The PDK used here is ASAP7 with modified .lib files: the timing, capacitance and power values were changed, while the .lef, .gds and wire RC files are unchanged. All results below are for the modified .lib, and differ from what the original PDK gives.

<file path="config.mk">
export PLATFORM = asap7
export DESIGN_NAME = fuzzy_defuzz_flat
export DESIGN_NICKNAME = d
export VERILOG_FILES = /design/src/rtl/fuzzy_defuzz_pkg.sv /design/src/rtl/fuzzy_defuzz_if.sv /design/src/rtl/fuzzy_defuzz_serial_udiv.sv /design/src/rtl/fuzzy_defuzz.sv /design/src/flat_wrapper.sv
export SDC_FILE = /design/constraint.sdc
export NUM_CORES = 1
export LEC_CHECK = 0
export BUFFER_PORTS_ARGS = -buffer_cell BUFx4_ASAP7_75t_R
export CORE_UTILIZATION = 35
export CORNER = WC
export CTS_CLUSTER_SIZE = 24
export DETAILED_ROUTE_END_ITERATION = 16
export GPL_ROUTABILITY_DRIVEN = 0
export HOLD_SLACK_MARGIN = 3.0
export PLACE_DENSITY_LB_ADDON = 0.15
export SETUP_SLACK_MARGIN = 30.0
export SLEW_MARGIN = 0
export SYNTH_ARGS = -nofsm -noshare
export SYNTH_HDL_FRONTEND = slang
export SYNTH_SLANG_ARGS = --single-unit
export WC_NLDM_LIB_FILES = /design/modified/asap7sc7p5t_AO_RVT_SS_nldm_211120.lib /design/modified/asap7sc7p5t_INVBUF_RVT_SS_nldm_220122.lib /design/modified/asap7sc7p5t_OA_RVT_SS_nldm_211120.lib /design/modified/asap7sc7p5t_SIMPLE_RVT_SS_nldm_211120.lib /design/modified/asap7sc7p5t_SEQ_RVT_SS_nldm_220123.lib
</file>
<file path="constraint.sdc">
# times in ps, capacitances in fF
create_clock -name clk -period 1415 [get_ports clk]
set_input_delay 283 -clock clk [delete_from_list [all_inputs] [get_ports clk]]
set_output_delay 283 -clock clk [all_outputs]
set_load 1 [all_outputs]
</file>
<file path="src/rtl/fuzzy_defuzz_pkg.sv">
// Shared fuzzy-datapath types: Q1.15 strength, Q7.0 crisp value, defuzzifier states.
// Imported by the trapezoid stage, rule logic and defuzzifier.
package fuzzy_pkg;
  typedef logic [15:0]        mu_t;
  typedef logic signed [7:0]  q7_t;

  localparam mu_t MU_ONE = 16'h7FFF;

  typedef enum logic [1:0] {IDLE, ACC, DIV, OUT} defuzz_state_e;
endpackage

</file>
<file path="src/rtl/fuzzy_defuzz_if.sv">
// Rule-beat input stream and crisp-result output stream of the defuzzifier.
interface fuzzy_defuzz_if
  import fuzzy_pkg::*;
();
  logic in_valid;
  logic in_ready;
  mu_t  in_mu;
  q7_t  in_z;
  logic in_last;
  logic out_valid;
  logic out_ready;
  q7_t  out_y;
  logic out_none;
  logic out_ovf;

  modport master (
    output in_valid, in_mu, in_z, in_last, out_ready,
    input  in_ready, out_valid, out_y, out_none, out_ovf
  );

  modport slave (
    input  in_valid, in_mu, in_z, in_last, out_ready,
    output in_ready, out_valid, out_y, out_none, out_ovf
  );
endinterface

</file>
<file path="src/rtl/fuzzy_defuzz_serial_udiv.sv">
// Restoring unsigned divider, one quotient bit per cycle MSB first; the first bit
// is resolved on the start edge, done marks the edge that latches the last bit.
module serial_udiv #(
  parameter int unsigned DVD_W  = 28,
  parameter int unsigned DVS_W  = 19,
  parameter int unsigned Q_BITS = 8
) (
  input  logic              clk,
  input  logic              rst,
  input  logic              start,
  input  logic [DVD_W-1:0]  dividend,
  input  logic [DVS_W-1:0]  divisor,
  output logic              busy,
  output logic              done,
  output logic [Q_BITS-1:0] quotient
);
  localparam int unsigned CNT_W = $clog2(Q_BITS + 1);

  logic [DVS_W-1:0]  rem_q, dvs_q, rem_cur, dvs_cur, rem_next;
  logic [Q_BITS-1:0] low_q, low_cur;
  logic [CNT_W-1:0]  cnt_q, cnt_cur;
  logic [DVS_W:0]    trial;
  logic              take;

  // Quotient fits in Q_BITS, so the dividend bits above them are already below the divisor.
  always_comb begin
    rem_cur  = start ? DVS_W'(dividend >> Q_BITS) : rem_q;
    low_cur  = start ? dividend[Q_BITS-1:0] : low_q;
    dvs_cur  = start ? divisor : dvs_q;
    cnt_cur  = start ? '0 : cnt_q;
    trial    = {rem_cur, low_cur[Q_BITS-1]};
    take     = (trial >= {1'b0, dvs_cur});
    rem_next = take ? DVS_W'(trial - {1'b0, dvs_cur}) : DVS_W'(trial);
    done     = (start || busy) && (cnt_cur == CNT_W'(Q_BITS - 1));
  end

  always_ff @(posedge clk or posedge rst) begin
    if (rst) begin
      rem_q    <= '0;
      dvs_q    <= '0;
      low_q    <= '0;
      cnt_q    <= '0;
      busy     <= 1'b0;
      quotient <= '0;
    end else if (start || busy) begin
      rem_q    <= rem_next;
      dvs_q    <= dvs_cur;
      low_q    <= low_cur << 1;
      cnt_q    <= cnt_cur + CNT_W'(1);
      busy     <= !done;
      quotient <= {quotient[Q_BITS-2:0], take};
    end
  end
endmodule

</file>
<file path="src/rtl/fuzzy_defuzz.sv">
// Sequential singleton-centroid defuzzifier: y = sum(mu*z) / sum(mu), serial divide.
// Define FUZZY_DEFUZZ_ROUND_EN for round-half-away-from-zero, else truncation.
module fuzzy_defuzz
  import fuzzy_pkg::*;
#(
  parameter int unsigned N_RULES = 9
) (
  input logic           clk,
  input logic           rst,
  fuzzy_defuzz_if.slave bus
);
  localparam int unsigned CW    = $clog2(N_RULES + 1);
  localparam int unsigned SW_W  = 15 + CW;
  localparam int unsigned SWZ_W = 23 + CW;
  localparam int unsigned DVD_W = SWZ_W + 1;
  localparam logic signed [8:0] Y_MAX = 9'sd127;
  localparam logic signed [8:0] Y_MIN = -9'sd128;

  defuzz_state_e           state, state_next;
  logic [SW_W-1:0]         sw, sw_next;
  logic signed [SWZ_W-1:0] swz, swz_next;
  logic [CW-1:0]           cnt, cnt_next;
  logic                    ovf, ovf_next, none, none_next;
  logic [14:0]             mu_c;
  logic signed [SWZ_W-1:0] mu_ext, z_ext;
  logic                    in_rdy, beat, in_room;
  logic [SWZ_W-1:0]        swz_mag;
  logic [DVD_W-1:0]        dividend;
  logic                    div_start, div_busy, div_done;
  logic [7:0]              quo;
  logic signed [8:0]       y_wide;
  q7_t                     y_sat;

  always_comb begin
    in_rdy  = (state == IDLE) || (state == ACC);
    beat    = bus.in_valid && in_rdy;
    in_room = (cnt < CW'(N_RULES));
    mu_c    = bus.in_mu[15] ? MU_ONE[14:0] : bus.in_mu[14:0];
    mu_ext  = SWZ_W'({1'b0, mu_c});
    z_ext   = SWZ_W'(bus.in_z);
  end

  always_comb begin
    state_next = state;
    sw_next    = sw;
    swz_next   = swz;
    cnt_next   = cnt;
    ovf_next   = ovf;
    none_next  = none;
    div_start  = 1'b0;
    case (state)
      IDLE, ACC: begin
        if (beat) begin
          if (in_room) begin
            sw_next  = sw + SW_W'(mu_c);
            swz_next = swz + mu_ext * z_ext;
            cnt_next = cnt + CW'(1);
          end else begin
            ovf_next = 1'b1;
          end
          if (bus.in_last) begin
            if (sw_next == '0) begin
              state_next = OUT;
              none_next  = 1'b1;
            end else begin
              state_next = DIV;
            end
          end else begin
            state_next = ACC;
          end
        end
      end
      DIV: begin
        div_start = !div_busy;
        if (div_done) state_next = OUT;
      end
      OUT: begin
        if (bus.out_ready) begin
          state_next = IDLE;
          sw_next    = '0;
          swz_next   = '0;
          cnt_next   = '0;
          ovf_next   = 1'b0;
          none_next  = 1'b0;
        end
      end
      default: state_next = IDLE;
    endcase
  end

  always_ff @(posedge clk or posedge rst) begin
    if (rst) begin
      state <= IDLE;
      sw    <= '0;
      swz   <= '0;
      cnt   <= '0;
      ovf   <= 1'b0;
      none  <= 1'b0;
    end else begin
      state <= state_next;
      sw    <= sw_next;
      swz   <= swz_next;
      cnt   <= cnt_next;
      ovf   <= ovf_next;
      none  <= none_next;
    end
  end

  always_comb begin
    swz_mag = swz[SWZ_W-1] ? SWZ_W'(-swz) : SWZ_W'(swz);
`ifdef FUZZY_DEFUZZ_ROUND_EN
    dividend = {1'b0, swz_mag} + DVD_W'(sw >> 1);
`else
    dividend = {1'b0, swz_mag};
`endif
  end

  serial_udiv #(
    .DVD_W (DVD_W),
    .DVS_W (SW_W),
    .Q_BITS(8)
  ) u_div (
    .clk     (clk),
    .rst     (rst),
    .start   (div_start),
    .dividend(dividend),
    .divisor (sw),
    .busy    (div_busy),
    .done    (div_done),
    .quotient(quo)
  );

  always_comb begin
    y_wide = swz[SWZ_W-1] ? -$signed({1'b0, quo}) : $signed({1'b0, quo});
    if (y_wide > Y_MAX)      y_sat = q7_t'(Y_MAX);
    else if (y_wide < Y_MIN) y_sat = q7_t'(Y_MIN);
    else                     y_sat = q7_t'(y_wide);
  end

  assign bus.in_ready  = in_rdy;
  assign bus.out_valid = (state == OUT);
  assign bus.out_y     = ((state == OUT) && !none) ? y_sat : '0;
  assign bus.out_none  = (state == OUT) && none;
  assign bus.out_ovf   = (state == OUT) && ovf;
endmodule

</file>
<file path="src/flat_wrapper.sv">
// flat-port wrapper written by rule: the top's interface ports become plain ports
module fuzzy_defuzz_flat import fuzzy_pkg::*;
#(
  parameter int unsigned N_RULES = 9
)
  (clk, rst, bus_in_valid, bus_in_mu, bus_in_z, bus_in_last, bus_out_ready, bus_in_ready, bus_out_valid, bus_out_y, bus_out_none, bus_out_ovf);
  fuzzy_defuzz_if bus_i ();
  input logic clk;
  input logic rst;
  input wire logic [$bits(bus_i.in_valid)-1:0] bus_in_valid;
  input wire logic [$bits(bus_i.in_mu)-1:0] bus_in_mu;
  input wire logic [$bits(bus_i.in_z)-1:0] bus_in_z;
  input wire logic [$bits(bus_i.in_last)-1:0] bus_in_last;
  input wire logic [$bits(bus_i.out_ready)-1:0] bus_out_ready;
  output wire logic [$bits(bus_i.in_ready)-1:0] bus_in_ready;
  output wire logic [$bits(bus_i.out_valid)-1:0] bus_out_valid;
  output wire logic [$bits(bus_i.out_y)-1:0] bus_out_y;
  output wire logic [$bits(bus_i.out_none)-1:0] bus_out_none;
  output wire logic [$bits(bus_i.out_ovf)-1:0] bus_out_ovf;
  assign bus_i.in_valid = bus_in_valid;
  assign bus_i.in_mu = bus_in_mu;
  assign bus_i.in_z = bus_in_z;
  assign bus_i.in_last = bus_in_last;
  assign bus_i.out_ready = bus_out_ready;
  assign bus_in_ready = bus_i.in_ready;
  assign bus_out_valid = bus_i.out_valid;
  assign bus_out_y = bus_i.out_y;
  assign bus_out_none = bus_i.out_none;
  assign bus_out_ovf = bus_i.out_ovf;
  fuzzy_defuzz #(.N_RULES(N_RULES)) u_core (.clk(clk), .rst(rst), .bus(bus_i));
endmodule
</file>
<file path="asap7_excerpts/config.mk">
# From asap7/config.mk (excerpt)
# A value set with ?= is a default, which the design's own settings replace.
export DONT_USE_CELLS          = *x1p*_ASAP7* *xp*_ASAP7*
export DONT_USE_CELLS          += SDF* ICG*
export IO_PLACER_H             ?= M4
export IO_PLACER_V             ?= M5
export PLACE_DENSITY ?= 0.60
export MIN_ROUTING_LAYER       ?= M2
export MIN_CLK_ROUTING_LAYER   ?= M4
export MAX_ROUTING_LAYER       ?= M7
</file>
<file path="asap7_excerpts/tech.lef">
# From asap7/lef/asap7_tech_1x_201209.lef (excerpt)
LAYER M2
  TYPE ROUTING ;
  DIRECTION HORIZONTAL ;
  WIDTH 0.018 ;
  PITCH 0.045 0.036 ;
END M2
LAYER M3
  TYPE ROUTING ;
  DIRECTION VERTICAL ;
  PITCH 0.036 ;
  WIDTH 0.018 ;
END M3
LAYER M4
  TYPE ROUTING ;
  DIRECTION HORIZONTAL ;
  PITCH 0.048 ;
  WIDTH 0.024 ;
END M4
LAYER M5
  TYPE ROUTING ;
  DIRECTION VERTICAL ;
  PITCH 0.048 ;
  WIDTH 0.024 ;
END M5
LAYER M6
  TYPE ROUTING ;
  DIRECTION HORIZONTAL ;
  PITCH 0.064 ;
  WIDTH 0.032 ;
END M6
LAYER M7
  TYPE ROUTING ;
  DIRECTION VERTICAL ;
  PITCH 0.064 ;
  WIDTH 0.032 ;
  TYPE ROUTING ;
  DIRECTION VERTICAL ;
END M7
# From asap7/lef/asap7sc7p5t_28_R_1x_220121a.lef (excerpt)
SITE asap7sc7p5t
  CLASS CORE ;
  SIZE 0.054 BY 0.270 ;
END asap7sc7p5t
</file>
<file path="asap7_excerpts/setRC.tcl">
# From asap7/setRC.tcl (excerpt)
# Resistance in kohm and capacitance in fF, per um of wire. Final timing uses extracted values instead.
set_layer_rc -layer M2 -resistance 4.62311E-02 -capacitance 1.84542E-01
set_layer_rc -layer M3 -resistance 3.63251E-02 -capacitance 1.53955E-01
set_layer_rc -layer M4 -resistance 2.03083E-02 -capacitance 1.89434E-01
set_layer_rc -layer M5 -resistance 1.93005E-02 -capacitance 1.71593E-01
set_layer_rc -layer M6 -resistance 1.18619E-02 -capacitance 1.76146E-01
set_layer_rc -layer M7 -resistance 1.25311E-02 -capacitance 1.47030E-01
set_wire_rc -signal -resistance 3.23151E-02 -capacitance 1.73323E-01
set_wire_rc -clock -resistance 5.13971E-02 -capacitance 1.44549E-01
</file>
<file path="asap7_excerpts/modified/cells.lib">
/* Modified .lib (not the original ASAP7 values) */
/* An excerpt, not the whole library; the values are the modified ones that the flow read. Cells:
   for some kinds of gate, the type with the most instances after synthesis of the first run. It
   also covers part of the worst setup path after layout of the first run. Some of that path's arcs
   have their delay table, with only the index points near the path's slews and loads. Where several
   tables fit an arc's edges, the slowest sets its delay; tables that set no delay on this path are
   left out. The other tables are samples, cut to their first index points. Units and nominal
   conditions, the same in each file, are given once. Everything else is left out. */
/* /design/modified/asap7sc7p5t_AO_RVT_SS_nldm_211120.lib (modified) */
library (asap7sc7p5t_AO_RVT_SS_nldm_211120) {
  delay_model : table_lookup;
  capacitive_load_unit (1,ff);
  leakage_power_unit : "1pW";
  time_unit : "1ps";
  voltage_unit : "1V";
  nom_voltage : 0.63;
  lu_table_template (delay_template_7x7_x1) {
    variable_1 : input_net_transition;
    variable_2 : total_output_net_capacitance;
  }
  cell (AO21x1_ASAP7_75t_R) {
    area : 0.08748;
    leakage_power () {
      value : 1898.73;
    }
    pin (Y) {
      direction : output;
      function : "(A1 * A2) + (B)";
      timing () {
        related_pin : "B";
        timing_sense : positive_unate;
        timing_type : combinational;
        when : "(!A1 * A2)";
        cell_fall (delay_template_7x7_x1) {
          index_1 ("20, 40, 80");
          index_2 ("0.72, 1.44");
          values ( \
            "22.3364, 25.3016", \
            "25.3487, 28.3155", \
            "29.6961, 32.8779" \
          );
        }
      }
    }
    pin (A1) {
      direction : input;
      capacitance : 0.401315;
    }
    pin (A2) {
      direction : input;
      capacitance : 0.412037;
    }
    pin (B) {
      direction : input;
      capacitance : 0.41273;
    }
  }
}
/* /design/modified/asap7sc7p5t_INVBUF_RVT_SS_nldm_220122.lib (modified) */
library (asap7sc7p5t_INVBUF_RVT_SS_nldm_211120) {
  lu_table_template (delay_template_7x7_x1) {
    variable_1 : input_net_transition;
    variable_2 : total_output_net_capacitance;
  }
  cell (BUFx2_ASAP7_75t_R) {
    area : 0.0729;
    leakage_power () {
      value : 2470.53;
    }
    pin (Y) {
      direction : output;
      function : "A";
    }
    pin (A) {
      direction : input;
      capacitance : 0.45585;
    }
  }
  cell (BUFx4_ASAP7_75t_R) {
    area : 0.10206;
    pin (Y) {
      direction : output;
      function : "A";
      timing () {
        related_pin : "A";
        timing_sense : positive_unate;
        timing_type : combinational;
        cell_rise (delay_template_7x7_x1) {
          index_1 ("5, 10");
          index_2 ("5.76, 11.52, 23.04");
          values ( \
            "27.631, 34.8494, 48.2297", \
            "28.8647, 36.0786, 49.4701" \
          );
        }
      }
    }
    pin (A) {
      direction : input;
      capacitance : 0.460247;
    }
  }
  cell (INVx1_ASAP7_75t_R) {
    area : 0.04374;
    leakage_power () {
      value : 643.514;
    }
    pin (Y) {
      direction : output;
      function : "!A";
      timing () {
        related_pin : "A";
        timing_sense : negative_unate;
        timing_type : combinational;
        cell_rise (delay_template_7x7_x1) {
          index_1 ("10, 20, 40");
          index_2 ("5.76, 11.52");
          values ( \
            "26.9014, 49.3417", \
            "29.0991, 51.5363", \
            "33.7615, 56.1306" \
          );
        }
      }
    }
    pin (A) {
      direction : input;
      capacitance : 0.44565;
    }
  }
}
/* /design/modified/asap7sc7p5t_OA_RVT_SS_nldm_211120.lib (modified) */
library (asap7sc7p5t_OA_RVT_SS_nldm_211120) {
  lu_table_template (delay_template_7x7_x1) {
    variable_1 : input_net_transition;
    variable_2 : total_output_net_capacitance;
  }
  cell (OA211x2_ASAP7_75t_R) {
    area : 0.11664;
    pin (Y) {
      direction : output;
      function : "(A1 * B * C) + (A2 * B * C)";
      timing () {
        related_pin : "A2";
        timing_sense : positive_unate;
        timing_type : combinational;
        cell_fall (delay_template_7x7_x1) {
          index_1 ("10, 20");
          index_2 ("1.44, 2.88");
          values ( \
            "32.5042, 36.4794", \
            "34.0943, 38.0601" \
          );
        }
      }
    }
    pin (A1) {
      direction : input;
      capacitance : 0.303187;
    }
    pin (A2) {
      direction : input;
      capacitance : 0.32254;
    }
    pin (B) {
      direction : input;
      capacitance : 0.244511;
    }
    pin (C) {
      direction : input;
      capacitance : 0.251355;
    }
  }
  cell (OA21x2_ASAP7_75t_R) {
    area : 0.10206;
    leakage_power () {
      value : 2096.37;
    }
    pin (Y) {
      direction : output;
      function : "(A1 * B) + (A2 * B)";
    }
    pin (A1) {
      direction : input;
      capacitance : 0.343713;
    }
    pin (A2) {
      direction : input;
      capacitance : 0.363759;
    }
    pin (B) {
      direction : input;
      capacitance : 0.356177;
    }
  }
}
/* /design/modified/asap7sc7p5t_SIMPLE_RVT_SS_nldm_211120.lib (modified) */
library (asap7sc7p5t_SIMPLE_RVT_SS_nldm_211120) {
  lu_table_template (delay_template_7x7_x1) {
    variable_1 : input_net_transition;
    variable_2 : total_output_net_capacitance;
  }
  power_lut_template (power_template_7x7_x1) {
    variable_1 : input_transition_time;
    variable_2 : total_output_net_capacitance;
  }
  cell (AND2x2_ASAP7_75t_R) {
    area : 0.08748;
    leakage_power () {
      value : 3613.54;
    }
    pin (Y) {
      direction : output;
      function : "(A * B)";
      timing () {
        related_pin : "B";
        timing_sense : positive_unate;
        timing_type : combinational;
        cell_rise (delay_template_7x7_x1) {
          index_1 ("20, 40, 80, 160");
          index_2 ("1.44, 2.88");
          values ( \
            "24.3182, 28.5114", \
            "28.9743, 33.1504", \
            "35.7928, 40.0922", \
            "45.1668, 49.6399" \
          );
        }
      }
    }
    pin (A) {
      direction : input;
      capacitance : 0.434071;
    }
    pin (B) {
      direction : input;
      capacitance : 0.475676;
    }
  }
  cell (FAx1_ASAP7_75t_R) {
    area : 0.20412;
    leakage_power () {
      value : 3592.59;
    }
    pin (CON) {
      direction : output;
      function : "(!A * !B) + (!A * !CI) + (!B * !CI)";
      internal_power () {
        related_pin : "CI";
        when : "(!A * B)";
        rise_power (power_template_7x7_x1) {
          index_1 ("5, 10, 20");
          index_2 ("0.72, 1.44, 2.88");
          values ( \
            "0.170592, 0.1712, 0.171999", \
            "0.169552, 0.170602, 0.171601", \
            "0.166911, 0.168218, 0.16981" \
          );
        }
      }
    }
    pin (SN) {
      direction : output;
      function : "(A * B * !CI) + (A * !B * CI) + (!A * B * CI) + (!A * !B * !CI)";
      timing () {
        related_pin : "CI";
        timing_sense : positive_unate;
        timing_type : combinational;
        when : "(A * !B)";
        cell_rise (delay_template_7x7_x1) {
          index_1 ("10, 20, 40");
          index_2 ("2.88, 5.76");
          values ( \
            "64.7698, 110.516", \
            "66.5219, 112.508", \
            "70.593, 116.172" \
          );
        }
      }
    }
    pin (A) {
      direction : input;
      capacitance : 1.44602;
    }
    pin (B) {
      direction : input;
      capacitance : 1.5822;
    }
    pin (CI) {
      direction : input;
      capacitance : 1.20065;
    }
  }
  cell (NAND2x1_ASAP7_75t_R) {
    area : 0.08748;
    leakage_power () {
      value : 968.905;
    }
    pin (Y) {
      direction : output;
      function : "(!A) + (!B)";
    }
    pin (A) {
      direction : input;
      capacitance : 0.721421;
    }
    pin (B) {
      direction : input;
      capacitance : 0.721066;
    }
  }
  cell (NAND2x2_ASAP7_75t_R) {
    area : 0.1458;
    pin (Y) {
      direction : output;
      function : "(!A) + (!B)";
      timing () {
        related_pin : "B";
        timing_sense : negative_unate;
        timing_type : combinational;
        cell_rise (delay_template_7x7_x1) {
          index_1 ("10, 20, 40");
          index_2 ("2.88, 5.76");
          values ( \
            "14.7747, 21.9963", \
            "17.3219, 24.7137", \
            "22.7747, 30.4033" \
          );
        }
      }
    }
    pin (A) {
      direction : input;
      capacitance : 1.39715;
    }
    pin (B) {
      direction : input;
      capacitance : 1.49054;
    }
  }
  cell (NOR2x1_ASAP7_75t_R) {
    area : 0.08748;
    leakage_power () {
      value : 1934.12;
    }
    pin (Y) {
      direction : output;
      function : "(!A * !B)";
      timing () {
        related_pin : "A";
        timing_sense : negative_unate;
        timing_type : combinational;
        cell_fall (delay_template_7x7_x1) {
          index_1 ("40, 80");
          index_2 ("0.72, 1.44, 2.88, 5.76");
          values ( \
            "16.3245, 19.558, 24.8125, 34.4066", \
            "22.4818, 26.8277, 33.9454, 45.2102" \
          );
        }
      }
    }
    pin (A) {
      direction : input;
      capacitance : 0.874391;
    }
    pin (B) {
      direction : input;
      capacitance : 0.888758;
    }
  }
  cell (OR2x2_ASAP7_75t_R) {
    area : 0.08748;
    leakage_power () {
      value : 2418.57;
    }
    pin (Y) {
      direction : output;
      function : "(A) + (B)";
    }
    pin (A) {
      direction : input;
      capacitance : 0.463573;
    }
    pin (B) {
      direction : input;
      capacitance : 0.477085;
    }
  }
  cell (OR4x2_ASAP7_75t_R) {
    area : 0.11664;
    pin (Y) {
      direction : output;
      function : "(A) + (B) + (C) + (D)";
      timing () {
        related_pin : "A";
        timing_sense : positive_unate;
        timing_type : combinational;
        cell_fall (delay_template_7x7_x1) {
          index_1 ("5, 10, 20");
          index_2 ("2.88, 5.76");
          values ( \
            "38.5429, 44.7114", \
            "38.8416, 45.0066", \
            "39.7615, 45.9312" \
          );
        }
      }
    }
    pin (A) {
      direction : input;
      capacitance : 0.541357;
    }
    pin (B) {
      direction : input;
      capacitance : 0.497613;
    }
    pin (C) {
      direction : input;
      capacitance : 0.495288;
    }
    pin (D) {
      direction : input;
      capacitance : 0.512819;
    }
  }
  cell (TIEHIx1_ASAP7_75t_R) {
    area : 0.04374;
    leakage_power () {
      value : 1.10595;
    }
    pin (H) {
      direction : output;
      function : "1";
    }
  }
  cell (XNOR2x2_ASAP7_75t_R) {
    area : 0.16038;
    leakage_power () {
      value : 4657.54;
    }
    pin (Y) {
      direction : output;
      function : "(A * B) + (!A * !B)";
      timing () {
        related_pin : "A";
        timing_sense : negative_unate;
        timing_type : combinational;
        when : "!B";
        cell_fall (delay_template_7x7_x1) {
          index_1 ("10, 20, 40");
          index_2 ("1.44, 2.88");
          values ( \
            "49.8956, 55.1968", \
            "53.1632, 58.4554", \
            "59.0177, 64.2969" \
          );
        }
      }
      internal_power () {
        related_pin : "B";
        when : "!A";
        rise_power (power_template_7x7_x1) {
          index_1 ("5, 10, 20");
          index_2 ("1.44, 2.88, 5.76");
          values ( \
            "0.4972, 0.504294, 0.511161", \
            "0.49265, 0.499595, 0.506488", \
            "0.488162, 0.495147, 0.502075" \
          );
        }
      }
    }
    pin (A) {
      direction : input;
      capacitance : 0.61349;
    }
    pin (B) {
      direction : input;
      capacitance : 0.583978;
    }
  }
}
/* /design/modified/asap7sc7p5t_SEQ_RVT_SS_nldm_220123.lib (modified) */
library (asap7sc7p5t_SEQ_RVT_SS_nldm_220123) {
  lu_table_template (delay_template_7x7) {
    variable_1 : input_net_transition;
    variable_2 : total_output_net_capacitance;
  }
  power_lut_template (passive_power_template_7x1) {
    variable_1 : input_transition_time;
  }
  cell (DFFASRHQNx1_ASAP7_75t_R) {
    area : 0.37908;
    leakage_power () {
      value : 3924.3;
    }
    pin (QN) {
      direction : output;
      function : "IQN";
      timing () {
        related_pin : "CLK";
        timing_sense : non_unate;
        timing_type : rising_edge;
        cell_rise (delay_template_7x7) {
          index_1 ("5, 10");
          index_2 ("0.72, 1.44, 2.88");
          values ( \
            "73.1488, 81.0356, 94.1137", \
            "74.9355, 82.8366, 95.9109" \
          );
        }
      }
    }
    pin (CLK) {
      direction : input;
      capacitance : 0.429642;
      internal_power () {
        when : "(!D * !RESETN * !SETN * !QN)";
        rise_power (passive_power_template_7x1) {
          index_1 ("5, 10, 20");
          values ( \
            "0.239863, 0.238086, 0.235273" \
          );
        }
      }
    }
    pin (D) {
      direction : input;
      capacitance : 0.522533;
    }
    pin (RESETN) {
      direction : input;
      capacitance : 0.696985;
    }
    pin (SETN) {
      direction : input;
      capacitance : 1.01615;
    }
    ff (IQN,IQNN) {
      clear : "!SETN";
      clocked_on : "CLK";
      next_state : "!D";
      preset : "!RESETN";
    }
  }
}
</file>
Results with the modified .lib:
* Word-level counts from Yosys, hierarchy flattened *
Cells that the tools add are included.

word-level totals
  bits of input ports = 29
  logic and storage cells = 94
  RAM bits = 0
  bits in read-only memories = 0
  register bits after elaboration = 112
  output and inout bits = 12
  bits in latches = 0
  memories kept = 0

operators by class
  bitwise operators = 0
  div/mod/pow operators = 0
  $lt $le $gt $ge = 4
  equal/unequal tests = 11
  muxes and demuxes = 40
  shifts and indexed selects = 0
  reduce and logical (&&, ||, !) cells = 19
  multipliers = 1
  $add $sub $neg = 7

operator list
  kind                                                         count
  2-to-1 mux 19 bit                                            8
  2-to-1 mux 27 bit                                            4
  case mux 27 bit (2 select lines)                             1
  case mux 19 bit (2 select lines)                             1
  2-to-1 mux 8 bit                                             4
  adder 27 bit                                                 1
  negator 27 bit                                               1
  multiplier 16 x 8 -> 24 bit                                  1
  greater-or-equal comparator 20 x 19 -> 1 bit                 1
  adder 19 x 15 -> 19 bit                                      1
  zero test 19 bit                                             1
  subtractor 19 bit                                            1
  2-to-1 mux 4 bit                                             4
  2-to-1 mux 15 bit                                            1
  > comparator 9 x 8 -> 1 bit (second input constant)          1
  less-than comparator 9 x 8 -> 1 bit (second input constant)  1
  2-to-1 mux 9 bit                                             1
  negator 8 -> 9 bit                                           1
  adder 4 x 1 -> 4 bit (second input constant)                 2
  2-to-1 mux 1 bit                                             8
  2-to-1 mux 2 bit                                             4
  inequality test 2 bit (second input constant)                4
  case mux 4 bit (2 select lines)                              1
  AND reduction 4 bit                                          2
  other kinds (15)                                             27

* Logic depth before layout (Yosys ltp) *
Gate-level depths: netlist of the first run.

  word-level depth = 10
  mapped depth = 33
  depth with buffers taken out = 29

* By module *
Synthesis of the first run repeated with hierarchy kept, for this count alone.

second synthesis, totals
  cell total of the unflattened synthesis = 1711
  area, all modules = 211.060 µm²

by module, submodules not included
  module        times used  seq. area each (µm²)  area an instance (µm²)  cells each
  fuzzy_defuzz  1           20.470                138.831                 1168
  serial_udiv   1           21.987                72.229                  543

* Worst setup path before layout of the first run *
Ideal clock, no wire load.

  kind = in2reg
  start point = in bus_in_mu[15]
  end point = reg u_core.swz[22]
  buffers on the path = 3
  slack = 280.9 ps
  setup time = 34.9 ps
  arrival = 1099.3 ps
  stages on the path = 25
  required time = 1380.1 ps
  cells stage by stage = BUFx4f BUFx3 BUFx2 OR2x2 AND2x2 XNOR2x2 XNOR2x2 XNOR2x2 XOR2x2 FAx1 INVx1 FAx1 MAJx2 AOI211x1 AO21x1 AO21x1 XOR2x2 XNOR2x2 AO21x1 OA211x2 OA21x2 OR4x2 NAND2x2 XNOR2x2 OAI22x1

on the way
  word-level cells in the longest chain between the ends = 6

ends and longest elaborated chain
  item                              line                 source
  start, declared                   flat_wrapper.sv:11   input wire logic [$bits(bus_i.in_mu)-1:0] bus_in_mu;
  2-to-1 mux 15 bit                 fuzzy_defuzz.sv:38   mu_c = bus.in_mu[15] ? MU_ONE[14:0] : bus.in_mu[14:0];
  multiplier 16 x 8 -> 24 bit       fuzzy_defuzz.sv:56   swz_next = swz + mu_ext * z_ext;
  adder 27 bit                      fuzzy_defuzz.sv:56
  2-to-1 mux 27 bit                 fuzzy_defuzz.sv:54   if (in_room) begin
  2-to-1 mux 27 bit                 fuzzy_defuzz.sv:53   if (beat) begin
  case mux 27 bit (2 select lines)  fuzzy_defuzz.sv:51   case (state)
  end signal, assigned              fuzzy_defuzz.sv:102  swz <= swz_next;
  end, declared                     fuzzy_defuzz.sv:21   logic signed [SWZ_W-1:0] swz, swz_next;

Every way passes these cells. The select of a mux whose other input is x is not followed.
A chain may end at the register's enable or synchronous reset.

* Worst setup path after layout of the first run *
Same ends and word-level chain as after synthesis.

* Cells and area after synthesis of the first run, for the excerpt's cell types *
cells by type
  cell type                      count  area (µm²)
  INVx1                          196    8.573
  AND2x2                         175    15.309
  BUFx2                          149    10.862
  XNOR2x2                        113    18.123
  DFFASRHQNx1                    112    42.457
  NAND2x1                        108    9.448
  AO21x1                         98     8.573
  FAx1                           88     17.963
  NOR2x1                         61     5.336
  OA21x2                         60     6.124
  OR2x2                          57     4.986
  OA211x2                        39     4.549
  NAND2x2                        3      0.437
  OR4x2                          2      0.233
  BUFx4                          1      0.102
  TIEHIx1                        1      0.044
  types not in the excerpt (38)  540    67.622
  total                          1803   220.741

* Slew, load and delay along the final worst setup path of the first run *
Extracted parasitics: loads include the wires, and delays are computed at the effective capacitance, not at the whole load.

launch
  kind = in2reg
  arrival at the input port = 283.0 ps

arc by arc
  cell type  arc       edge in and out  input wire delay (ps)  input transition (ps)  fanout  load capacitance (fF)  cell delay (ps)
  BUFx4      A to Y    rise to rise     0.0                    0.1                    27      18.89                  40.7
  NOR2x1     A to Y    rise to fall     3.2                    57.5                   3       1.91                   24.7
  INVx1      A to Y    fall to rise     0.1                    25.1                   10      8.00                   38.1
  AND2x2     B to Y    rise to rise     1.5                    75.9                   2       1.61                   35.6
  XNOR2x2    A to Y    rise to fall     0.1                    15.9                   1       0.58                   48.7
  XNOR2x2    B to Y    fall to rise     0.0                    13.7                   2       1.15                   41.6
  XNOR2x2    B to Y    rise to fall     0.1                    16.5                   2       1.62                   52.8
  XOR2x2     B to Y    fall to rise     0.1                    18.7                   1       1.29                   49.6
  FAx1       CI to SN  rise to rise     0.1                    18.0                   5       3.47                   75.2
  INVx1      A to Y    rise to fall     0.4                    100.9                  1       1.51                   21.9
  FAx1       A to CON  fall to rise     0.1                    23.7                   2       1.63                   26.9
  MAJx2      B to Y    rise to rise     0.1                    44.6                   2       1.40                   27.6
  AOI211x1   A2 to Y   rise to fall     0.1                    12.3                   1       0.53                   13.6
  AO21x1     A2 to Y   fall to fall     0.0                    17.1                   3       2.40                   26.5
  AO21x1     A1 to Y   fall to fall     0.3                    20.7                   3       2.08                   26.9
  XOR2x2     A to Y    fall to rise     0.2                    18.7                   4       3.40                   56.6
  XNOR2x2    B to Y    rise to fall     0.7                    32.2                   4       2.55                   60.3
  AO21x1     B to Y    fall to fall     0.2                    25.4                   1       0.44                   22.0
  OA211x2    A2 to Y   fall to fall     0.0                    10.2                   1       0.48                   29.9
  OA21x2     B to Y    fall to fall     0.0                    12.6                   3       2.05                   19.1
  OR4x2      A to Y    fall to fall     0.2                    13.7                   5       4.42                   42.1
  NAND2x2    B to Y    fall to rise     0.9                    25.2                   5       4.15                   21.9
  XNOR2x2    A to Y    rise to fall     0.3                    32.2                   1       0.66                   53.9
  OAI22x1    B1 to Y   fall to rise     0.0                    14.0                   1       0.61                   12.5

at the end point
  arrival = 1160.4 ps
  required time = 1439.2 ps
  slack = 278.7 ps

Results with the modified .lib:
==> results of run 1 <==
-- state kept, by name, indices dropped and copies added, names as in the netlist --
register	count
u_core.u_div.busy	1
u_core.u_div.cnt_q	4
u_core.u_div.low_q	7
u_core.state	2
u_core.sw	19
u_core.cnt	4
u_core.none	1
u_core.u_div.quotient	8
u_core.u_div.rem_q	19
u_core.u_div.dvs_q	19
u_core.swz	27
u_core.ovf	1
-- cell families (layout without fill, tap and decap cells) --
logic type,Yosys count,count (layout),share of synthesized area
AO/OA/AOI/OAI,374,374,0.204
XOR/XNOR,162,162,0.119
adder cells (fa/ha/maj),129,129,0.106
buffers and inverters,363,259,0.0966
flip-flops,112,112,0.192
other,1,112,0.000198
AND/OR/NAND/NOR,662,662,0.282
-- critical path: cells and delay by family --
family                   cells  cell delay [ps]
XOR/XNOR                     7              363
adder cells (fa/ha/maj)      3              130
AND/OR/NAND/NOR              4              124
AO/OA/AOI/OAI                7              150
buffers and inverters        3              101
-- metal layers --
metal  vias to the layer above  share of wire
M1                        5706              -
M2                        9127           0.43
M3                         603           0.51
M4                          42          0.049
M5                           0         0.0081
M6                           0              0
M7                           -              0
-- synth_stat cells, types with 15 or more instances --
cell type / n
OR3x1: 50
NAND2x1: 108
OA21x2: 60
AOI21x1: 36
INVx1: 196
XNOR2x2: 113
DFFASRHQNx1: 112
OAI22x1: 25
BUFx2: 149
OA211x2: 39
AO21x1: 98
AND4x1: 44
OR2x2: 57
OAI21x1: 27
NAND3x1: 18
OR4x1: 36
AO22x1: 15
NOR2x1: 61
AND2x2: 175
XNOR2x1: 24
AND3x1: 74
FAx1: 88
XOR2x2: 25
MAJx2: 41
-- stage by stage --
step                 util  hold WS [ps]  setup WS (ps)
CTS                 0.363          68.0            282
finish              0.363          67.6            279
detailed placement  0.358          68.1            216
floorplan               -          65.2            281
global route        0.363          69.2            249
global placement    0.358          66.6            225
-- cell type report --
type / count / area (sq um) / area share
Clock buffer: 9 / 1.57 / 0.00696
Clock inverter: 7 / 1.60 / 0.00709
Inverter: 197 / 8.66 / 0.0383
Multi-Input combinational cell: 1327 / 157 / 0.694
Sequential cell: 112 / 42.5 / 0.188
Tap cell: 184 / 5.37 / 0.0237
Tie cell: 112 / 4.90 / 0.0217
Timing Repair Buffer: 46 / 4.67 / 0.0206
-- path summary, 6_finish.rpt --
kind                                       startpoint  slack, ps                    end
worst max-delay path                    bus_in_mu[15]        279         u_core.swz[22]
worst min-delay path            u_core.u_div.low_q[3]         68  u_core.u_div.low_q[4]
worst max register to register           u_core.sw[0]        587        u_core.state[0]
worst min register to register  u_core.u_div.low_q[3]         68  u_core.u_div.low_q[4]
max in group asynchronous                         rst       1000         u_core.swz[17]
min in group asynchronous                         rst        247  u_core.u_div.dvs_q[6]
==> metrics.md, run 1 <==
| Metric | Value |
|---|---|
| Die Ht | `27.1 microns` |
| Remaining global-route overflow | `0` |
| Num CTS Buffers | `9` |
| TritonCTS clock tree | `built` |
| Slew @ Worst Pin | `238 ps` |
| CP Capture Type | `register` |
| Non-filler cells, final | `roughly 2k` |
| Largest net degree at the start of global routing | `68` |
| Most common cell after layout, fill and taps aside | `INVx1` |
| M2 layer wirelength in the final routing | `around 2200 microns` |
| Crit path top cell by count | `XNOR2x2` |
| Class of the most critical setup path | `in -> reg` |
| Via density | `7.76` |
| Fmax achieved | `0.880 GHz` |
| Setup Skew | `between 7 and 8 ps` |
| Ys flop type | `DFFASRHQNx1` |
| Asr flop ratio synth | `1.00` |
| Routed wl M4 | `~250 microns` |
| Number of post-CTS setup repair buffers | `0` |
| Count of distinct cell types in the synthesized netlist | `between 50 and 60` |
| Critical path's slowest cell | `FAx1` |
| Worst-skew pair later-pin latency | `61 ps` |
| Cts hold-fix bufs | `0` |
| Pre-Repair DR Iteration Count | `4` |
| Top cell type's share of synthesized area | `0.192` |
| Yosys reg bits | `approximately 110` |
| Largest stage delay, worst path | `about 75 ps` |
| Final ANT Viol Nets | `0` |
| Status | `finished clean` |
| GR Util M4 | `0.0127` |
| DR iter-0 viols | `slightly above 300` |
| Fillers | `3,157` |
| Max_slew headroom | `0.255` |
| Post-CTS resize count | `0` |
| Vias in the first global route | `14.2k` |
| Endpoints failing hold | `0` |
| Number of I/O pins | `41` |
| Worst path arrival time | `between 1000 and 1500 ps` |
| Mean post-synth cell area | `0.122 sq um` |
| CP required | `1439 ps` |
| Slew Viols, Final | `0` |
| Share of cells above drive strength 1 | `0.345` |
| Total Wirelength | `slightly above 5000 microns` |
| P&R area growth vs syn | `2.45%` |
| CTS Sinks | `112` |
| Worst Hold Class | `reg -> reg` |
| Die extent in x | `around 27 microns` |
| Placed insts | `1,978` |
| Cell Chain, Critical Path | `BUFx4, NOR2x1, INVx1, AND2x2, XNOR2x2, XNOR2x2, XNOR2x2, XOR2x2, FAx1, INVx1, FAx1, MAJx2, AOI211x1, AO21x1, AO21x1, XOR2x2, XNOR2x2, AO21x1, OA211x2, OA21x2, OR4x2, NAND2x2, XNOR2x2, OAI22x1` |
| Ys Warns | `1` |
| Drt drc | `0` |
| First-pass GRT wire length | `slightly below 8000 microns` |
| DP HPWL | `approximately 3900 microns` |
| Mapped Cells | `about 1.8k` |
| Clock transition at the registers of the reported paths | `24 ps` |
| I/O Buffers | `40` |
| Mapped cell area | `221 sq um` |
| Leading area contributor after synthesis | `DFFASRHQNx1` |
| Final layout net count | `1,922` |
| Setup TNS | `0 ps` |
| Starting density of the core | `0.355` |
| GRT Total Usage | `0.0827` |
| Number of max-cap violations | `0` |
| Core area | `approximately 620 sq um` |
| Sequential area share after synthesis | `0.192` |
| Final setup viols | `0` |
| Global routing M2 resource utilization | `0.205` |
| H-tree Lvls | `3` |
| R2r worst-path depth | `26` |
| Design area | `about 230 sq um` |
| Most frequent cells in the layout | `INVx1, AND2x2, XNOR2x2, DFFASRHQNx1, TIEHIx1` |
| Hold depth | `1` |
| Ant. Diodes | `0` |
| Most used routing layer | `M2` |
| Clock root buffer | `BUFx8` |
| DP Area | `around 220 sq um` |
| Final period util | `0.803` |
| M3 wire length | `~2600 microns` |
| Floorplan row count | `92` |
| Worst Setup Start Kind | `input port` |
| Die area | `735 sq um` |
| Clock Tree Buf Depth | `2` |
| RSZ-0062 raised after global routing | `false` |
| Vias | `roughly 15k` |
| Period minus WS final | `between 1000 and 1500 ps` |
| CP max FO | `27` |
| Post-DR wirelength/cell | `2.53 microns` |
| Synth top area cells | `DFFASRHQNx1, XNOR2x2, FAx1` |
| GR Util M3 | `0.173` |
Power of run 1 is left out: the tool's default activity adds up to more than one toggle a clock period on the data nets, which glitch-free logic cannot reach.
==> run 2, diff against run 1 <==
Settings changed: ABC_AREA set to 1.
Clock period 1415 ps to 1160 ps, I/O delays scaled along.
Results with the modified .lib:
==> metrics.md, run 2 <==
| Metric | Value |
|---|---|
| Clock transition at the registers of the reported paths | `23 ps (was 24 ps)` |
| Worst Hold Class | `reg -> reg (unchanged)` |
| Number of post-CTS setup repair buffers | `0 (unchanged)` |
| Final ANT Viol Nets | `0 (unchanged)` |
| Mean post-synth cell area | `0.108 sq um (was 0.122 sq um)` |
| Fillers | `3,273 (was 3,157)` |
| Remaining global-route overflow | `0 (unchanged)` |
| Count of distinct cell types in the synthesized netlist | `47 (was 54)` |
| Clock Tree Buf Depth | `2 (unchanged)` |
| GRT Total Usage | `0.0808 (was 0.0827)` |
| Slew @ Worst Pin | `222 ps (was 238 ps)` |
| Ys Warns | `1 (unchanged)` |
| Period minus WS final | `966 ps` |
| Slew Viols, Final | `0 (unchanged)` |
| CP required | `1186 ps (was 1439 ps)` |
| Max_slew headroom | `0.306 (was 0.255)` |
| Die extent in x | `27.1 microns (about the same)` |
| Worst-skew pair later-pin latency | `60 ps (was 61 ps)` |
| Sequential area share after synthesis | `0.193 (was 0.192)` |
| Number of I/O pins | `41 (unchanged)` |
| Starting density of the core | `0.354 (was 0.355)` |
| Mapped cell area | `220 sq um (was 221 sq um)` |
| DR iter-0 viols | `298 (was 305)` |
| Mapped Cells | `2,034 (was 1,803)` |
| Number of max-cap violations | `0 (unchanged)` |
| Post-CTS resize count | `0 (unchanged)` |
| Share of cells above drive strength 1 | `0.156 (was 0.345)` |
| Critical path's slowest cell | `INVx2 (was FAx1)` |
| Num CTS Buffers | `9 (unchanged)` |
| Fmax achieved | `between 1 and 1.5 GHz` |
| Final setup viols | `0 (unchanged)` |
| Top cell type's share of synthesized area | `0.193 (was 0.192)` |
| P&R area growth vs syn | `3.56% (was 2.45%)` |
| Vias | `15.5k (about the same)` |
| Via density | `6.83 (was 7.76)` |
| Most frequent cell after synthesis | `INVx1 (unchanged)` |
| Status | `finished clean (unchanged)` |
| CTS Sinks | `112 (unchanged)` |
| I/O Buffers | `40 (unchanged)` |
| H-tree Lvls | `3 (unchanged)` |
| Multi-input gate area | `146 sq um (was 157 sq um)` |
| Ys flop type | `DFFASRHQNx1 (unchanged)` |
| Vias in the first global route | `14.6k (was 14.2k)` |
| Largest net degree at the start of global routing | `68 (unchanged)` |
| Class of the most critical setup path | `in -> reg (unchanged)` |
| Asr flop ratio synth | `1.00 (unchanged)` |
| Crit path top cell by count | `INVx1 (was XNOR2x2)` |
| Clock root buffer | `BUFx8 (unchanged)` |
| Most common cell after layout, fill and taps aside | `INVx1 (unchanged)` |
| Setup Skew | `7.17 ps (was 7.99 ps)` |
| CP max FO | `50 (was 27)` |
| Endpoints failing hold | `0 (unchanged)` |
| Pre-Repair DR Iteration Count | `4 (unchanged)` |
| TritonCTS clock tree | `built (unchanged)` |
| Largest register FFs | `27 (unchanged)` |
| Most frequent cells in the layout | `INVx1, AO21x1, NOR2x1, NAND2x1, OAI21x1 (was INVx1, AND2x2, XNOR2x2, DFFASRHQNx1, TIEHIx1)` |
| Post-DR wirelength/cell | `2.12 microns (was 2.53 microns)` |
| Ant. Diodes | `0 (unchanged)` |
| Leading area contributor after synthesis | `DFFASRHQNx1 (unchanged)` |
| Post-synth top cells | `INVx1, AO21x1, NOR2x1 (was INVx1, AND2x2, BUFx2)` |
| First-pass GRT wire length | `7650 microns (was 7780 microns)` |
| Drt drc | `0 (unchanged)` |
| FF/Latch Area | `42.5 sq um (unchanged)` |
| Final layout net count | `2,191 (was 1,922)` |
| Core area | `621 sq um (was 622 sq um)` |
| Synth top area cells | `DFFASRHQNx1, AO21x1, INVx1 (was DFFASRHQNx1, XNOR2x2, FAx1)` |
| Largest Register | `u_core.swz (unchanged)` |
| Total Wirelength | `4800 microns (was 5050 microns)` |
| Cts hold-fix bufs | `0 (unchanged)` |
| Die Ht | `27.1 microns (about the same)` |
| Floorplan row count | `92 (unchanged)` |
| RSZ-0062 raised after global routing | `false (unchanged)` |
| Die area | `733 sq um (was 735 sq um)` |
| Worst path arrival time | `992 ps (was 1160 ps)` |
| Largest stage delay, worst path | `50 ps (was 75 ps)` |
| Final period util | `0.833` |
| Setup TNS | `0 ps (unchanged)` |
| Yosys reg bits | `112 (unchanged)` |
| Worst Setup Start Kind | `input port (unchanged)` |
| CP Capture Type | `register (unchanged)` |
| DP HPWL | `3910 microns (was 3900 microns)` |
## run 2: cell types whose count changed after synthesis, moves of 32 or more
cell     before  now
AND2x2      175   62
AND3x1       74   20
AND4x1       44    1
AO21x1       98  235
AOI21x1      36   95
INVx1       196  452
MAJx2        41    6
NOR2x1       61  222
OA211x2      39    7
OAI21x1      27  116
OR2x2        57   15
XNOR2x2     113    4
XOR2x2       25   61
## run 2: path summary, 6_finish.rpt
kind	start	to	slack, ps	depth (start not counted)
min	u_core.u_div.low_q[7]	u_core.u_div.low_q[7]	69	1
max reg2reg	u_core.state[1]	u_core.u_div.rem_q[10]	410	24
max	bus_in_mu[15]	u_core.swz[23]	194	31
min reg2reg	u_core.u_div.low_q[7]	u_core.u_div.low_q[7]	69	1
max in group asynchronous	rst	u_core.u_div.low_q[7]	788	3
min in group asynchronous	rst	u_core.u_div.dvs_q[2]	208	2
## run 2: logic make-up (layout without fill, tap and decap cells)
family / Yosys count / after routing / synth area share
DFF: 112 / 112 / 0.193
AOI/OAI and AO/OA: 584 / 584 / 0.282
buffers and inverters: 604 / 538 / 0.143
other: 1 / 112 / 0.000199
adders and majority gates: 94 / 94 / 0.0852
xor gates and xnor gates: 74 / 74 / 0.0545
and+or+nand+nor: 565 / 565 / 0.242
## run 2: metrics by stage
step | std cells | utilization | instance area [sq um] | hold slack, ps | setup WS (ps)
after floorplan | 2145 | - | 225 | 65.4 | 216
final | 2263 | 0.367 | 228 | 68.5 | 194
after global routing | 2263 | 0.367 | 228 | 71.0 | 151
after CTS | 2263 | 0.367 | 228 | 67.9 | 199
after detailed placement | 2247 | 0.362 | 225 | 67.6 | 137
after global placement | 2247 | 0.362 | 225 | 67.9 | 150
## run 2: worst max-delay path, delay by kind of cell
family	cells	cell delay (ps)
AOI/OAI and AO/OA	9	166
xor gates and xnor gates	4	175
adders and majority gates	2	48
buffers and inverters	8	206
and+or+nand+nor	8	145
## run 2: layout make-up
type / count / share of cell area
Timing Repair Buffer: 51 / 0.0226
Tie cell: 112 / 0.0215
Clock buffer: 9 / 0.00691
Multi-Input combinational cell: 1317 / 0.641
Clock inverter: 7 / 0.00646
Inverter: 471 / 0.0919
Sequential cell: 112 / 0.186
Tap cell: 184 / 0.0235
## run 2: routing by layer
metal	global-route usage	vias to the layer above	wire, microns
M6	0	0	0
M3	0.171	469	2470
M4	0.0112	37	199
M2	0.200	8861	2100
M7	0	-	0
M5	0.00727	0	35
M1	-	6093	-
Power of run 2 is left out for the same reason.
==> run 3, diff against run 2 <==
Clock period 1160 ps to 880 ps, I/O delays scaled along.
Results with the modified .lib:
==> metrics.md, run 3 (synthesis results as in run 2) <==
| Metric | Value |
|---|---|
| Endpoints failing hold | `0 (unchanged)` |
| Share of cells above drive strength 1 | `0.171 (was 0.156)` |
| Die Ht | `27.1 microns (unchanged)` |
| Class of the most critical setup path | `in -> reg (unchanged)` |
| Final layout net count | `2,222 (was 2,191)` |
| DP HPWL | `3990 microns (was 3910 microns)` |
| Max_slew headroom | `0.316 (was 0.306)` |
| Period minus WS final | `around 810 ps` |
| Final period util | `0.921` |
| Via density | `6.76 (was 6.83)` |
| Floorplan row count | `92 (unchanged)` |
| Final setup viols | `0 (unchanged)` |
| Layout Utilization | `0.374 (was 0.367)` |
| Most common cell after layout, fill and taps aside | `INVx1 (unchanged)` |
| Largest Register | `u_core.swz (unchanged)` |
| Clock transition at the registers of the reported paths | `25 ps (was 23 ps)` |
| Worst-skew pair later-pin latency | `60 ps (about the same)` |
| Largest register FFs | `27 (unchanged)` |
| Setup Skew | `5.85 ps (was 7.17 ps)` |
| Total Wirelength | `4820 microns (was 4800 microns)` |
| Die extent in x | `27.1 microns (unchanged)` |
| CP required | `908 ps (was 1186 ps)` |
| Pre-Repair DR Iteration Count | `4 (unchanged)` |
| M3 wire length | `2480 microns (was 2470 microns)` |
| Core area | `621 sq um (unchanged)` |
| CP Capture Type | `register (unchanged)` |
| Fmax achieved | `between 1 and 1.5 GHz` |
| Number of max-cap violations | `0 (unchanged)` |
| TritonCTS clock tree | `built (unchanged)` |
| RSZ-0062 raised after global routing | `false (unchanged)` |
| CP max FO | `24 (was 50)` |
| Slew Viols, Final | `0 (unchanged)` |
| DR iter-0 viols | `320 (was 298)` |
| Worst Slack Setup Final | `69.9 ps (was 194 ps)` |
| First-pass GRT wire length | `7650 microns (about the same)` |
| Ant. Diodes | `0 (unchanged)` |
| Cts hold-fix bufs | `0 (unchanged)` |
| Vias in the first global route | `14.6k (about the same)` |
| Drt drc | `0 (unchanged)` |
| Slew @ Worst Pin | `219 ps (was 222 ps)` |
| Clock Tree Buf Depth | `2 (unchanged)` |
| I/O Buffers | `40 (unchanged)` |
| Worst Hold Class | `reg -> reg (unchanged)` |
| Worst Setup Start Kind | `input port (unchanged)` |
| CTS Sinks | `112 (unchanged)` |
| H-tree Lvls | `3 (unchanged)` |
| P&R area growth vs syn | `5.56% (was 3.56%)` |
| Vias | `15.5k (about the same)` |
| Most frequent cells in the layout | `INVx1, AO21x1, NOR2x1, NAND2x1, OAI21x1 (unchanged)` |
| Worst path arrival time | `838 ps (was 992 ps)` |
| GRT Total Usage | `0.0812 (was 0.0808)` |
| Status | `finished clean (unchanged)` |
| Routed wl M4 | `209 microns (was 199 microns)` |
| Clock root buffer | `BUFx8 (unchanged)` |
| Remaining global-route overflow | `0 (unchanged)` |
| Die area | `733 sq um (unchanged)` |
| M2 layer wirelength in the final routing | `2100 microns (about the same)` |
| Final ANT Viol Nets | `0 (unchanged)` |
| Post-DR wirelength/cell | `2.10 microns (was 2.12 microns)` |
| Largest net degree at the start of global routing | `67 (was 68)` |
| Starting density of the core | `0.354 (unchanged)` |
| Place WS | `-2.88 ps (was 137 ps)` |
| Num CTS Buffers | `9 (unchanged)` |
| Number of I/O pins | `41 (unchanged)` |
run 3: cell types whose count changed in the layout (fill, tap and decap cells not counted), moves of 2 or more:
cell,change
BUFx3,+29
CKINVDCx12,+2
CKINVDCx8,+2
INVx1,-2
INVx2,+2
INVx6,-2
NOR2x1,-2
NOR2x2,+2
run 3: what timing repair did:
item	4_1_cts	5_1_grt
resized for setup	0	2
setup buffers	0	2
setup endpoints to repair	0	4
run 3: area by class of cell:
class | count | area, sq um
Timing Repair Buffer | 82 | 8.11
Clock inverter | 7 | 2.60
Tap cell | 184 | 5.37
Fill cell | 3279 | 389
Clock buffer | 9 | 1.57
Sequential cell | 112 | 42.5
Tie cell | 112 | 4.90
Inverter | 471 | 21.0
Multi-Input combinational cell | 1317 | 146
run 3: per-stage QoR:
| step | hold WS (ps) | instance area (sq um) | instances | setup TNS, ps |
|---|---|---|---|---|
| 6_report | 69.1 | 232 | 2294 | 0 |
| 3_3_place_gp | 68.4 | 228 | 2276 | 0 |
| 4_1_cts | 68.8 | 232 | 2292 | 0 |
| 2_1_floorplan | 65.4 | 225 | 2145 | 0 |
| 3_5_place_dp | 68.9 | 228 | 2276 | -3.39 |
| 5_1_grt | 72.0 | 232 | 2294 | 0 |
run 3: per-layer routing:
metal	vias up	track usage	share of wire
M7	-	0	0
M6	0	0	0
M5	0	0.00869	0.0081
M4	42	0.0126	0.043
M3	466	0.172	0.51
M2	8859	0.198	0.43
M1	6150	-	-
run 3: worst paths after layout:
path | startpoint | endpoint | slack [ps] | depth (start not counted)
worst max-delay path | bus_in_mu[15] | u_core.swz[26] | 70 | 28
worst min-delay path | u_core.u_div.low_q[7] | u_core.u_div.low_q[7] | 69 | 1
worst max register to register | u_core.sw[0] | u_core.none | 176 | 31
worst min register to register | u_core.u_div.low_q[7] | u_core.u_div.low_q[7] | 69 | 1
max in group asynchronous | rst | u_core.u_div.dvs_q[9] | 563 | 3
min in group asynchronous | rst | u_core.ovf | 153 | 2
run 3: critical path: stages:
cell,delay [ps]
BUFx4,25
INVx2,23
BUFx6f,32
AO21x1,23
FAx1,46
FAx1,39
INVx1,14
FAx1,32
INVx1,11
FAx1,51
NAND2x1,25
AND2x2,28
INVx2,11
NOR2x2,16
AND3x1,37
NAND3x2,18
AOI21x1,19
OAI21x1,16
INVx1,15
NOR2x1,11
OAI21x1,30
XOR2x1,49
NOR2x1,22
NAND2x1,16
OAI21x1,11
INVx1,9
NOR2x1,8
OAI21x1,10
Power of run 3 is left out for the same reason.
